**src/rtl/cfa_pkg.sv**
```systemverilog
// cfa_pkg: shared loader state codes, CFA phase codes, Bayer symbols and default widths
package cfa_pkg;
  localparam int ADDRESS_BITS = 17;
  localparam int ROW_BITS = 11;
  localparam int COL_BITS = 11;
  localparam int DATA_BITS = 12;
  typedef enum logic [4:0] {
    IDLE     = 5'b00001,
    LOAD     = 5'b00010,
    SYNC     = 5'b00100,
    KICK     = 5'b01000,
    WAIT_CFA = 5'b10000
  } loader_state_t;
  typedef enum logic [1:0] {
    CFA_IDLE    = 2'd0,
    GREEN_INTRP = 2'd1,
    RB_INTRP    = 2'd2
  } cfa_phase_t;
  typedef enum logic [1:0] {
    BAYER_R  = 2'd0,
    BAYER_GR = 2'd1,
    BAYER_GB = 2'd2,
    BAYER_B  = 2'd3
  } bayer_t;
  function automatic logic accepts_pixels(loader_state_t s);
    return s inside {IDLE, LOAD, SYNC};
  endfunction
endpackage

```
**src/rtl/raw_position_tracker.sv**
```systemverilog
// raw_position_tracker: raster row/col/address counters checked against the maxima latched at frame start
module raw_position_tracker
  import cfa_pkg::*;
#(
  parameter int addressBitWidth = ADDRESS_BITS,
  parameter int rowBitWidth = ROW_BITS,
  parameter int colBitWidth = COL_BITS
) (
  input  logic                       clk,
  input  logic                       rst,
  input  logic                       advance,
  input  logic                       restart,
  input  logic                       eol,
  input  logic [rowBitWidth-1:0]     rowMax,
  input  logic [colBitWidth-1:0]     colMax,
  output logic [rowBitWidth-1:0]     row,
  output logic [colBitWidth-1:0]     col,
  output logic [addressBitWidth-1:0] address,
  output logic                       lastPixel,
  output logic                       eolMismatch
);
  logic [rowBitWidth-1:0] row_q, row_max_q, row_max;
  logic [colBitWidth-1:0] col_q, col_max_q, col_max;
  logic [addressBitWidth-1:0] address_q;
  logic col_end;
  // a restarting pixel is judged at (0,0) against the maxima arriving with it
  assign row = restart ? '0 : row_q;
  assign col = restart ? '0 : col_q;
  assign address = restart ? '0 : address_q;
  assign row_max = restart ? rowMax : row_max_q;
  assign col_max = restart ? colMax : col_max_q;
  assign col_end = col == col_max;
  assign eolMismatch = eol != col_end;
  assign lastPixel = eol & col_end & (row == row_max);
  always_ff @(posedge clk or negedge rst)
    if (!rst) begin
      row_q <= '0;
      col_q <= '0;
      address_q <= '0;
      row_max_q <= '0;
      col_max_q <= '0;
    end else begin
      if (restart) begin
        row_max_q <= rowMax;
        col_max_q <= colMax;
      end
      if (advance) begin
        address_q <= address + 1'b1;
        col_q <= eol ? '0 : col + 1'b1;
        row_q <= eol ? row + 1'b1 : row;
      end
    end
endmodule

```
**src/rtl/raw_frame_loader.sv**
```systemverilog
// raw_frame_loader: framing-checked raw pixel ingest into frame memory, then launches CFA_2 and waits for done
module raw_frame_loader
  import cfa_pkg::*;
#(
  parameter int addressBitWidth = ADDRESS_BITS,
  parameter int rowBitWidth = ROW_BITS,
  parameter int colBitWidth = COL_BITS,
  parameter int dataBitWidth = DATA_BITS
) (
  input  logic                       clk,
  input  logic                       rst,
  input  logic [rowBitWidth-1:0]     rowMax,
  input  logic [colBitWidth-1:0]     colMax,
  input  logic [dataBitWidth-1:0]    pixIn,
  input  logic                       pixValid,
  input  logic                       sof,
  input  logic                       eol,
  output logic                       pixReady,
  output logic [addressBitWidth-1:0] rawWriteAddress,
  output logic [dataBitWidth-1:0]    rawWriteData,
  output logic                       rawWriteEnable,
  output logic                       cfaStart,
  input  logic                       cfaDone,
  output logic                       busy,
  output logic                       lineError,
  output logic [7:0]                 frameCount
);
  loader_state_t state, next;
  logic [rowBitWidth-1:0] row;
  logic [colBitWidth-1:0] col;
  logic [addressBitWidth-1:0] address;
  logic last_pixel, mismatch, take, restart, advance, ready_next, kick;
  logic unused_position;
  // outside LOAD only a frame start is taken; everything else is dropped
  assign take = pixValid & pixReady & (sof | (state == LOAD));
  assign restart = take & sof;
  assign advance = take & ~mismatch;
  assign unused_position = ^{row, col};
  raw_position_tracker #(
    .addressBitWidth(addressBitWidth),
    .rowBitWidth(rowBitWidth),
    .colBitWidth(colBitWidth)
  ) u_tracker (
    .clk(clk),
    .rst(rst),
    .advance(advance),
    .restart(restart),
    .eol(eol),
    .rowMax(rowMax),
    .colMax(colMax),
    .row(row),
    .col(col),
    .address(address),
    .lastPixel(last_pixel),
    .eolMismatch(mismatch)
  );
  always_ff @(posedge clk or negedge rst)
    if (!rst) state <= IDLE;
    else state <= next;
  always_comb begin
    next = state;
    if (take) next = mismatch ? SYNC : last_pixel ? KICK : LOAD;
    else if (state == KICK) next = WAIT_CFA;
    else if ((state == WAIT_CFA) && cfaDone) next = IDLE;
  end
  always_comb begin
    ready_next = accepts_pixels(next);
    kick = state == KICK;
    busy = state inside {LOAD, KICK, WAIT_CFA};
  end
  always_ff @(posedge clk or negedge rst)
    if (!rst) begin
      pixReady <= 1'b0;
      rawWriteEnable <= 1'b0;
      rawWriteAddress <= '0;
      rawWriteData <= '0;
      cfaStart <= 1'b0;
      frameCount <= '0;
      lineError <= 1'b0;
    end else begin
      pixReady <= ready_next;
      rawWriteEnable <= advance;
      if (advance) begin
        rawWriteAddress <= address;
        rawWriteData <= pixIn;
      end
      cfaStart <= kick;
      frameCount <= frameCount + {7'd0, kick};
      // a completed frame clears the error; a restart or resync mid-frame keeps it raised
      if (take) lineError <= ~last_pixel & (mismatch | ((state != IDLE) & (sof | lineError)));
    end
endmodule
```
**config.mk**
```make
export PLATFORM = ihp-sg13g2
export DESIGN_NAME = raw_frame_loader
export DESIGN_NICKNAME = d
export VERILOG_FILES = /design/src/rtl/cfa_pkg.sv /design/src/rtl/raw_position_tracker.sv /design/src/rtl/raw_frame_loader.sv
export SDC_FILE = /design/constraint.sdc
export NUM_CORES = 1
export LEC_CHECK = 0
export BUFFER_PORTS_ARGS = -buffer_cell sg13g2_buf_2
export CORE_ASPECT_RATIO = 0.6
export CORE_MARGIN = 25
export CORE_UTILIZATION = 45
export CTS_BUF_LIST = sg13g2_buf_4 sg13g2_buf_8 sg13g2_buf_16
export DETAILED_ROUTE_END_ITERATION = 16
export HOLD_SLACK_MARGIN = 0.1
export PLACE_DENSITY_LB_ADDON = 0.2
export REMOVE_ABC_BUFFERS = 1
export SYNTH_ARGS = -nofsm -noshare
export SYNTH_HDL_FRONTEND = slang
export SYNTH_HIERARCHICAL = 1
export SYNTH_SLANG_ARGS = --single-unit
```
**constraint.sdc**
```tcl
create_clock -name clk -period 6.07 [get_ports clk]
set_clock_uncertainty 0.05 [all_clocks]
set_input_delay 0.3035 -clock clk [delete_from_list [all_inputs] [get_ports clk]]
set_output_delay 0.3035 -clock clk [all_outputs]
set_load 0.005 [all_outputs]
```
---- Word-level counts from Yosys, hierarchy flattened ----
Index checks and enable logic that the tools add are counted.
operators by class
  equal/unequal tests ..................... 10
  muxes and demuxes ....................... 12
  order comparisons ....................... 0
  shifts and indexed selects .............. 0
  div/mod/pow operators ................... 0
  reductions and logical operators ........ 3
  bitwise gates (word level) .............. 13
  multiply operators ...................... 0
  add/sub/neg operators ................... 4
operators by type and width
  operator                 count
  $mux W11                 6
  $add A11 B1 Y11 const B  2
  $eq A11 B11 Y1           2
  $add A17 B1 Y17 const B  1
  $mux W17                 1
  $mux W5                  3
  $eq A5 B2 Y1 const B     2
  $add A8 B1 Y8            1
  $and A1 B1 Y1            8
  $mux W4                  2
  $reduce_bool A3 Y1       2
  $eq A5 B1 Y1 const B     1
  $eq A5 B3 Y1 const B     1
  $eq A5 B4 Y1 const B     1
  $eq A5 B5 Y1 const B     1
  $ne A5 B1 Y1 const B     1
  $or A1 B1 Y1             3
  $not A1 Y1               2
  $logic_and A1 B1 Y1      1
  $ne A1 B1 Y1             1
storage, ports and cells
  logic and storage cells ................. 55
  output and inout bits ................... 42
  bits in latches ......................... 0
  register bits after elaboration ......... 107
  memory bits (read-only) ................. 0
  input port bits ......................... 40
  memory bits (writable) .................. 0
  memories ................................ 0

---- Logic depth before layout (Yosys ltp) ----
Gate-level depths: netlist of run 1.
  word-level depth ........................ 13
  mapped depth ............................ 18
  depth with buffers taken out ............ 14

---- By module ----
Netlist of run 1, hierarchy kept.
modules (own cells, without submodules)
  module                area each (um^2)  cells an instance  instances  sequential area each (um^2)
  raw_position_tracker  6375.3            407                1          2988.3
  raw_frame_loader      3499.9            139                1          2253.5

---- Worst setup path after synthesis of run 1 ----
OpenSTA, ideal clock, no wires.
  path type ............................... input port to flip-flop
  start ................................... input sof
  end ..................................... register u_tracker.address_q[11]
  stages .................................. 16
  buffers on the path ..................... 8
  data required time ...................... 5903 ps
  arrival time ............................ 2492 ps
  slack ................................... 3411 ps
  cells stage by stage .................... nand3_1 -> inv_1 -> buf_4 -> buf_1 -> buf_2 -> buf_1 -> o21ai_1 -> a221oi_1 -> xor2_1 -> a21oi_2 -> buf_8 -> buf_8 -> inv_1 -> buf_1 -> buf_1 -> a21o_1
on the way
  cells in the longest elaborated chain, start to end .. 8
  elaborated cells between the ends (all ways) .. 11
ends and longest elaborated chain
  element                             line                        RTL
  from (decl)                         raw_frame_loader.sv:16      input logic sof,
  $or A1 B1 Y1                        raw_frame_loader.sv:35      assign take = pixValid & pixReady & (sof | (state == LOAD));
  $and A1 B1 Y1                       raw_frame_loader.sv:35
  $and A1 B1 Y1 *                     raw_frame_loader.sv:36      assign restart = take & sof;
  net restart                         raw_frame_loader.sv:32      logic last_pixel, mismatch, take, restart, advance, ready_next, kick;
  $mux W11, on equally long branches  n/a
  $eq A11 B11 Y1 *                    raw_position_tracker.sv:32  assign col_end = col == col_max;
  $ne A1 B1 Y1 *                      raw_position_tracker.sv:33  assign eolMismatch = eol != col_end;
  net mismatch                        raw_frame_loader.sv:32
  $not A1 Y1 *                        raw_frame_loader.sv:37      assign advance = take & ~mismatch;
  $and A1 B1 Y1 *                     raw_frame_loader.sv:37
  net advance                         raw_frame_loader.sv:32
  to (signal assigned)                raw_position_tracker.sv:48  address_q <= address + 1'b1;
  to (decl)                           raw_position_tracker.sv:24  logic [addressBitWidth-1:0] address_q;
Mark *: on every way through the listed nets, which the timed path passes. The rest lies on a longest branch.
A chain may end at the register's enable or synchronous reset.

---- Worst setup path after layout of run 1 ----
  start ................................... register pixReady
  end ..................................... register rawWriteData[6]
on the way
  cells in the longest elaborated chain, start to end .. 8
  elaborated cells between the ends (all ways) .. 9
ends and longest elaborated chain
  element                     line                        RTL
  from (decl)                 raw_frame_loader.sv:18      output logic pixReady,
  from (signal assigned)      raw_frame_loader.sv:81      pixReady <= ready_next;
  $and A1 B1 Y1 (2 in a row)  raw_frame_loader.sv:35
  $and A1 B1 Y1               raw_frame_loader.sv:36
  net restart                 raw_frame_loader.sv:32
  $mux W11                    n/a
  net u_tracker.col_max[4]    raw_position_tracker.sv:23  logic [colBitWidth-1:0] col_q, col_max_q, col_max;
  $eq A11 B11 Y1              raw_position_tracker.sv:32
  $ne A1 B1 Y1                raw_position_tracker.sv:33
  net mismatch                raw_frame_loader.sv:32
  $not A1 Y1                  raw_frame_loader.sv:37
  $and A1 B1 Y1               raw_frame_loader.sv:37
  to (signal assigned)        raw_frame_loader.sv:85      rawWriteData <= pixIn;
  to (decl)                   raw_frame_loader.sv:20      output logic [dataBitWidth-1:0] rawWriteData,
The timed path passes the listed nets, and every way through them passes these cells.

==> flow_metrics.env, run 1 <==
export IMPL_outcome="finished with violations"
export IMPL_violations="fanout limit"
export IMPL_grt_max_degree=17
export IMPL_cp_max_fo=8
export IMPL_dieHeight_um=164
export IMPL_initial_core_util_pct=47.0
export IMPL_critPathKind="register to register"
export IMPL_leakage_nw=654
export IMPL_cts_tree="done"
export IMPL_clkSinkCount=107
export IMPL_ys_warnings_count=4
export IMPL_firstDrtPassIters=5
export IMPL_worst_path_max_delay_cell="buf_1"
export IMPL_cts_hold_buf=0
export IMPL_period_share_pct=49.3
export IMPL_clk_pin_slew_ns=0.03
export IMPL_io_pins=82
export IMPL_numPortBuffers=81
export IMPL_fmax_mhz=334
export IMPL_insertion_delay_ns=0.30
export IMPL_min_path_type="primary input to register"
export IMPL_drt_iter0_markers=308
export IMPL_crit_arrival_ns=3.12
export IMPL_cpPeakStageDelay_ns=0.25
export IMPL_core_area_um2=20700
export IMPL_nWellTaps=0
export IMPL_drv_slew=0
export IMPL_holdPathStages=3
export IMPL_grt_pass1_wl_mm=29.2
export IMPL_tightest_slew_ns=0.359
export IMPL_setup_viol=0
export IMPL_worst_ir_drop_vdd_mv=1.92
export IMPL_drive_gt1_share_pct=16.1
export IMPL_antenna_found_initial=0
export IMPL_synthCells=529
export IMPL_hold_viol_final=0
export IMPL_syn_area_um2=9750
export IMPL_grt_pass1_vias=4396
export IMPL_worst_ep_required_time_ns=6.20
export IMPL_rsz0062_at_grt="false"
export IMPL_dp_hpwl_mm=14.6
export IMPL_rr_worst_depth=15
export IMPL_htree_levels=4
export IMPL_slew_headroom_pct=85.7
export IMPL_area_growth_pct=16.0
export IMPL_maxCapViolCount=0
export IMPL_rows=29
export IMPL_wl_mm=18.7
export IMPL_grt_usage_pct=6.35
export IMPL_period_needed_ns=2.99
export IMPL_place_ws_ns=2.92
export IMPL_drc=0
export IMPL_die_w_um=240
export IMPL_cts_resized=0
export IMPL_avgViaCountPerCell=6.35
export IMPL_gr_total_overflow=0
export IMPL_end_kind="register"
export IMPL_path_common_cell="buf_1"
export IMPL_fin_nets=694
export IMPL_syn_area_per_cell_um2=18.4
export IMPL_startpoint_type="register"
export IMPL_die_area_um2=39400
export IMPL_powerDensity_nw_per_um2=139
export IMPL_setup_tns_ns=0
export IMPL_clockBufferDepth=2
export IMPL_vias=4174
export IMPL_clockRootBuffer="buf_8"
export IMPL_worstPathCellList="nand3_1, inv_1, buf_1, mux2_1, nand2b_1, a22oi_1, o21ai_1, a221oi_1, xor2_1, a21oi_2, buf_1, buf_1, buf_1, buf_1, mux2_2"
export IMPL_routabilityCongestion=0.521
export IMPL_wl_per_cell_um=28.5
export IMPL_layout_setup_ws_ns=3.08
export IMPL_cts_buffers=17
export IMPL_cts_setup_buffers=0
export IMPL_drv_fanout=1
export IMPL_n_antenna_cell=0
export IMPL_ant_nets=0
## cells in the final DEF (no fill, tap or decap), types with 6 or more instances in the layout
master and instances:
dfrbpq_1 107, mux2_1 53, o21ai_1 50, nand2b_1 13
a21o_1 17, inv_1 32, nor2_1 35, buf_1 49
nand4_1 10, nor3_1 12, a21oi_1 19, buf_2 81
buf_16 16, nand3_1 20, and2_1 6, nor2b_1 25
xnor2_1 7, xor2_1 9, a22oi_1 14, nand2_1 42
nor4_1 9
## state kept, by name, indices dropped and copies added, names as in the netlist
signal               cells
cfaStart                 1
frameCount               8
lineError                1
pixReady                 1
rawWriteAddress         17
rawWriteData            12
rawWriteEnable           1
state                    5
u_tracker/address_q     17
u_tracker/col_max_q     11
u_tracker/col_q         11
u_tracker/row_max_q     11
u_tracker/row_q         11
## critical path: cells and delay by family, from the launching register on
kind	cells	cell delay [ns]
XOR/XNOR	1	0.22
AND/OR/NAND/NOR	2	0.25
AO/OA/AOI/OAI	4	0.47
buffers and inverters	6	1.24
multiplexers	2	0.43
flip-flops	1	0.20
## layout make-up
class | instances | area, µm²
Multi-Input combinational cell | 371 | 4060
Clock inverter | 5 | 27.2
Inverter | 27 | 147
Clock buffer | 17 | 749
Sequential cell | 107 | 5240
Fill cell | 1128 | 9420
Timing Repair Buffer | 130 | 1090
## report_power, final
part / internal (mW) / switching (mW) / total (mW)
sequential: 0.943 / 0 / 0.943
clock: 0.397 / 0.204 / 0.601
combinational: 0.00906 / 0.0155 / 0.0246
total: 1.35 / 0.219 / 1.57
## path summary, 6_finish.rpt
check | slack, ns | end | start
worst min-delay path | 0.13 | u_tracker/col_max_q[5] | colMax[5]
worst max-delay path | 3.08 | rawWriteData[6] | pixReady
worst max register to register | 3.08 | rawWriteData[6] | pixReady
min in group asynchronous | 0.16 | cfaStart | rst
worst min register to register | 0.24 | frameCount[4] | frameCount[4]
max in group asynchronous | 4.88 | rawWriteData[7] | rst
## metal layers
| layer | up-vias | part of all wire (%) | routed length [µm] | GRT usage [%] |
|---|---|---|---|---|
| Metal5 | - | 0.080 | 15 | 0 |
| Metal3 | 52 | 48 | 8920 | 10.8 |
| Metal4 | 4 | 0.99 | 186 | 0 |
| Metal1 | 2185 | - | - | - |
| Metal2 | 1933 | 51 | 9570 | 15.0 |
## per-stage QoR
| stage | total power [mW] | std cells | hold slack [ns] | instance area [µm²] | utilization (%) |
|---|---|---|---|---|---|
| final | 1.57 | 657 | 0.134 | 11300 | 54.6 |
| after global routing | 1.60 | 657 | 0.113 | 11300 | 54.6 |
| after CTS | 1.58 | 657 | 0.118 | 11300 | 54.6 |
| after detailed placement | 0.976 | 635 | 0.232 | 10500 | 50.8 |
| after global placement | 0.976 | 635 | 0.222 | 10500 | 50.8 |
| after floorplan | 0.954 | 505 | 0.212 | 9450 | - |
Power figures use the tool's default switching activity.
==> run 2, diff against run 1 <==
==> constraint.sdc (replaced) <==
create_clock -name clk -period 2.4 [get_ports clk]
set_clock_uncertainty 0.05 [all_clocks]
set_input_delay 0.12 -clock clk [delete_from_list [all_inputs] [get_ports clk]]
set_output_delay 0.12 -clock clk [all_outputs]
set_load 0.005 [all_outputs]
==> flow_metrics.env, run 2 (synthesis gave the netlist of run 1 again) <==
export IMPL_outcome="finished with violations"
export IMPL_violations="fanout limit"
export IMPL_switching_share_pct=13.8
export IMPL_hold_viol_final=0
export IMPL_drive_gt1_share_pct=16.5
export IMPL_n_antenna_cell=0
export IMPL_initial_core_util_pct=47.0
export IMPL_firstDrtPassIters=4
export IMPL_grt_usage_pct=6.46
export IMPL_stdcell_count=703
export IMPL_min_path_type="primary input to register"
export IMPL_die_w_um=240
export IMPL_core_area_um2=20700
export IMPL_dp_hpwl_mm=14.3
export IMPL_grt_pass1_vias=4617
export IMPL_final_cell_mix="dfrbpq_1, buf_2, mux2_1"
export IMPL_vias=4377
export IMPL_gr_total_overflow=0
export IMPL_grt_pass1_wl_mm=30.0
export IMPL_path_common_cell="buf_1"
export IMPL_powerDensity_nw_per_um2=332
export IMPL_rr_worst_depth=13
export IMPL_rows=29
export IMPL_fillers=1060
export IMPL_reg_top3="rawWriteAddress x17, u_tracker/address_q x17, rawWriteData x12"
export IMPL_numPortBuffers=81
export IMPL_drt_iter0_markers=269
export IMPL_use_metal2_pct=15.2
export IMPL_worst_ep_required_time_ns=2.52
export IMPL_grt_use_metal3_pct=11.1
export IMPL_avgViaCountPerCell=6.23
export IMPL_htree_levels=4
export IMPL_drv_fanout=1
export IMPL_clockRootBuffer="buf_8"
export IMPL_drc=0
export IMPL_area_growth_pct=23.4
export IMPL_period_needed_ns=2.25
export IMPL_tightest_slew_ns=0.258
export IMPL_clockBufferDepth=2
export IMPL_ant_nets=0
export IMPL_nWellTaps=0
export IMPL_p_seq_share_pct=59.7
export IMPL_clkSinkCount=107
export IMPL_worst_path_max_delay_cell="dlygate4sd3_1"
export IMPL_fmax_mhz=444
export IMPL_worst_hold_slack_ns=0.161
export IMPL_insertion_delay_ns=0.30
export IMPL_clkPwrFrac_pct=37.8
export IMPL_setup_viol=0
export IMPL_p_comb_share_pct=2.5
export IMPL_fin_total_pwr_mw=3.99
export IMPL_drv_slew=0
export IMPL_end_kind="register"
export IMPL_critPathKind="primary input to register"
export IMPL_cpPeakStageDelay_ns=0.34
export IMPL_grt_most_used_layer="Metal2"
export IMPL_dieHeight_um=164
export IMPL_period_share_pct=93.9
export IMPL_leakage_nw=630
export IMPL_slew_headroom_pct=89.7
export IMPL_cts_setup_buffers=0
export IMPL_cp_max_fo=8
export IMPL_grt_max_degree=17
export IMPL_holdPathStages=4
export IMPL_p_int_mw=3.44
export IMPL_seq_area_um2=5240
export IMPL_multi_input_area_um2=4060
export IMPL_wl_per_cell_um=27.0
export IMPL_worstPathCellList="dlygate4sd3_1, buf_2, nand3_1, inv_2, buf_1, buf_2, buf_1, buf_1, mux2_1, a22oi_1, nand3_1, nor3_1, and2_1, or2_1, a22oi_1"
export IMPL_cts_buffers=17
export IMPL_worst_ir_drop_vdd_mv=4.77
export IMPL_crit_arrival_ns=2.38
export IMPL_antenna_found_initial=0
export IMPL_startpoint_type="primary input"
export IMPL_rsz0062_at_grt="false"
export IMPL_dp_cells=643
export IMPL_maxCapViolCount=0
export IMPL_metal4_usage_pct=0
export IMPL_io_pins=82
export IMPL_cts_tree="done"
export IMPL_wl_mm=19.0
export IMPL_die_area_um2=39400
export IMPL_p_sw_mw=0.550
export IMPL_layout_cells_most_common="dfrbpq_1"
export IMPL_routabilityCongestion=0.516
export IMPL_clk_pin_slew_ns=0.03
export IMPL_fin_nets=740
[run 2: critical path, delay by kind of cell]
kind            cells  cell delay (ns)
mux                 1             0.20
simple gates        5             0.71
compound gates      2             0.16
buf+inv             7             1.19
[run 2: through the flow]
step | worst slack, ns | utilization [%] | cell area (µm²) | setup TNS [ns]
2_1_floorplan | -1.78 | - | 9450 | -89.09
3_3_place_gp | 0.243 | 51.3 | 10600 | 0
3_5_place_dp | 0.0978 | 51.3 | 10600 | 0
4_1_cts | 0.0910 | 58.0 | 12000 | 0
5_1_grt | 0.0206 | 58.1 | 12000 | 0
6_report | 0.146 | 58.1 | 12000 | 0
[run 2: worst paths after layout]
check	start	to	slack, ns
setup / recovery	sof	lineError	0.15
hold / removal	pixValid	u_tracker/col_max_q[4]	0.16
setup reg to reg	pixReady	lineError	0.19
hold reg to reg	frameCount[7]	frameCount[7]	0.23
max in group asynchronous	rst	rawWriteAddress[13]	1.16
min in group asynchronous	rst	u_tracker/row_q[7]	0.39
[run 2: repair_timing]
| action | in CTS | in global routing |
|---|---|---|
| hold endpoints to repair | 42 | 0 |
| resized for setup | 0 | 4 |
| hold buffers | 38 | 0 |
| endpoints found under the setup margin | 0 | 36 |
[run 2: cell type report]
| type | count | share of cell area [%] |
|---|---|---|
| clock inverter | 5 | 0.226 |
| inverter | 27 | 1.25 |
| multi-input combinational | 371 | 33.7 |
| timing repair buffer | 176 | 15.0 |
| sequential | 107 | 43.6 |
| clock buffer | 17 | 6.23 |
[run 2: routing by layer]
metal	vias up	share of wire [%]	routed length [µm]
Metal1	2280	-	-
Metal2	2033	51	9750
Metal3	64	47	8960
Metal4	0	1.6	296
Metal5	-	0	0
[run 2: power by group through the flow]
stage | registers [mW] | logic, mW | clock network (mW)
3_5_place_dp | 2.41 | 0.0615 | 0
4_1_cts | 2.38 | 0.0992 | 1.54
3_3_place_gp | 2.41 | 0.0600 | 0
5_1_grt | 2.38 | 0.108 | 1.60
2_1_floorplan | 2.41 | 0.00492 | 0
6_report | 2.38 | 0.0994 | 1.51
==> run 3, diff against run 2 <==
--- a/config.mk
+++ b/config.mk
@@ -5,9 +5,9 @@
 export SDC_FILE = /design/constraint.sdc
 export NUM_CORES = 1
 export LEC_CHECK = 0
+export ABC_AREA = 1
 export BUFFER_PORTS_ARGS = -buffer_cell sg13g2_buf_2
 export CORE_ASPECT_RATIO = 0.6
-export CORE_MARGIN = 25
 export CORE_UTILIZATION = 45
 export CTS_BUF_LIST = sg13g2_buf_4 sg13g2_buf_8 sg13g2_buf_16
 export DETAILED_ROUTE_END_ITERATION = 16
==> flow_metrics.env, run 3 <==
export IMPL_outcome="finished with violations"
export IMPL_violations="fanout limit"
export IMPL_cp_max_fo=8
export IMPL_vias=4415
export IMPL_die_area_um2=33000
export IMPL_dieHeight_um=148
export IMPL_antenna_found_initial=0
export IMPL_critPathKind="register to register"
export IMPL_layout_cells_most_common="dfrbpq_1"
export IMPL_syn_area_um2=9550
export IMPL_worst_ir_drop_vdd_mv=7.82
export IMPL_grt_pass1_wl_mm=29.6
export IMPL_period_needed_ns=2.22
export IMPL_grt_usage_pct=7.61
export IMPL_ant_nets=0
export IMPL_drv_fanout=1
export IMPL_area_growth_pct=26.3
export IMPL_maxCapViolCount=0
export IMPL_wl_mm=18.3
export IMPL_slew_headroom_pct=88.8
export IMPL_n_antenna_cell=0
export IMPL_startpoint_type="register"
export IMPL_cts_buffers=17
export IMPL_r2r_start="pixReady"
export IMPL_cpPeakStageDelay_ns=0.18
export IMPL_fin_nets=800
export IMPL_rows=29
export IMPL_setup_viol=0
export IMPL_worst_path_max_delay_cell="dfrbpq_1"
export IMPL_end_kind="register"
export IMPL_worstPathCellList="nand2_1, nor2_2, buf_8, buf_8, mux2_1, and2_1, nor4_2, nand4_1, buf_2, xnor2_1, inv_1, nand2_2, inv_2, buf_4, buf_4, buf_1, nand3_1, o21ai_1"
export IMPL_drc=0
export IMPL_htree_levels=4
export IMPL_insertion_delay_ns=0.29
export IMPL_min_path_type="primary input to async pin"
export IMPL_wl_per_cell_um=24.0
export IMPL_io_pins=82
export IMPL_clockRootBuffer="buf_8"
export IMPL_numPortBuffers=81
export IMPL_worst_ep_required_time_ns=2.52
export IMPL_fmax_mhz=450
export IMPL_fillers=1102
export IMPL_final_cell_mix="dfrbpq_1, buf_2, inv_1"
export IMPL_syn_area_per_cell_um2=16.5
export IMPL_initial_core_util_pct=46.4
export IMPL_period_share_pct=92.6
export IMPL_synthCells=580
export IMPL_clockBufferDepth=2
export IMPL_hold_viol_final=0
export IMPL_setup_tns_ns=0
export IMPL_routabilityCongestion=0.467
export IMPL_ys_warnings_count=4
export IMPL_tightest_slew_ns=0.280
export IMPL_grt_max_degree=17
export IMPL_core_area_um2=20600
export IMPL_drt_iter0_markers=318
export IMPL_crit_arrival_ns=2.34
export IMPL_drive_gt1_share_pct=18.7
export IMPL_powerDensity_nw_per_um2=326
export IMPL_utilization_pct=58.7
export IMPL_firstDrtPassIters=4
export IMPL_clk_pin_slew_ns=0.03
export IMPL_worst_hold_slack_ns=0.141
export IMPL_cts_tree="done"
export IMPL_avgViaCountPerCell=5.79
export IMPL_die_w_um=223
export IMPL_leakage_nw=611
export IMPL_nWellTaps=0
export IMPL_reg_top3="rawWriteAddress x17, u_tracker/address_q x17, rawWriteData x12"
export IMPL_cp_startpoint="pixReady"
export IMPL_gr_total_overflow=0
export IMPL_clkSinkCount=107
export IMPL_dp_hpwl_mm=14.2
export IMPL_drv_slew=0
export IMPL_grt_pass1_vias=4747
[run 3: metrics by stage]
stage / area (µm²) / power [mW] / instances / setup WS [ns]
after floorplan: 9350 / 2.35 / 561 / -2.45
after global placement: 10600 / 2.40 / 702 / -0.0676
after detailed placement: 10600 / 2.40 / 702 / -0.154
after CTS: 12000 / 3.95 / 762 / 0.0239
after global routing: 12100 / 4.01 / 763 / -0.00140
final: 12100 / 3.93 / 763 / 0.177
[run 3: path summary, 6_finish.rpt]
| path | cells past startpoint | slack [ns] | end |
|---|---|---|---|
| hold / removal | 2 | 0.14 | rawWriteAddress[11] |
| setup reg to reg | 18 | 0.18 | u_tracker/row_q[1] |
| min in group clk | 6 | 0.18 | u_tracker/col_max_q[1] |
| setup / recovery | 18 | 0.18 | u_tracker/row_q[1] |
| max in group asynchronous | 5 | 1.48 | u_tracker/row_max_q[4] |
| hold reg to reg | 2 | 0.24 | u_tracker/row_q[8] |
[run 3: worst max-delay path, delay by kind of cell, from the launching register on]
kind | cells | cell delay [ns]
simple gates | 7 | 0.76
mux | 1 | 0.17
buf+inv | 8 | 0.79
xor+xnor | 1 | 0.09
flops | 1 | 0.18
compound gates | 1 | 0.05
[run 3: layout make-up]
cell class / count / area [µm²] / area share (%)
flip-flops and latches: 107 / 5240 / 43.4
multi-input cells: 360 / 3620 / 30.0
repair buffers: 180 / 1890 / 15.6
clock buffers: 17 / 749 / 6.21
inverters: 94 / 544 / 4.51
clock inverters: 5 / 27.2 / 0.225
[run 3: what timing repair did]
action                                  CTS  global route
gates resized for setup                   2            24
hold buffers                             37             0
setup buffers                             1             1
endpoints found under the setup margin   53            63
hold endpoints to repair                 39             0
cloned                                    0             0
pin swaps                                 1             4
[run 3: where the power goes]
group	internal (mW)	switching, mW
Clock	1.00	0.511
Combinational	0.0534	0.0375
Sequential	2.32	0
Total	3.38	0.548
[run 3: metal layers]
layer   up-vias  track usage [%]  routed length (µm)
Metal1     2327                -                   -
Metal2     1998             17.7                9270
Metal3       88             13.1                8610
Metal4        2           0.0669                 433
Metal5        -                0                   7
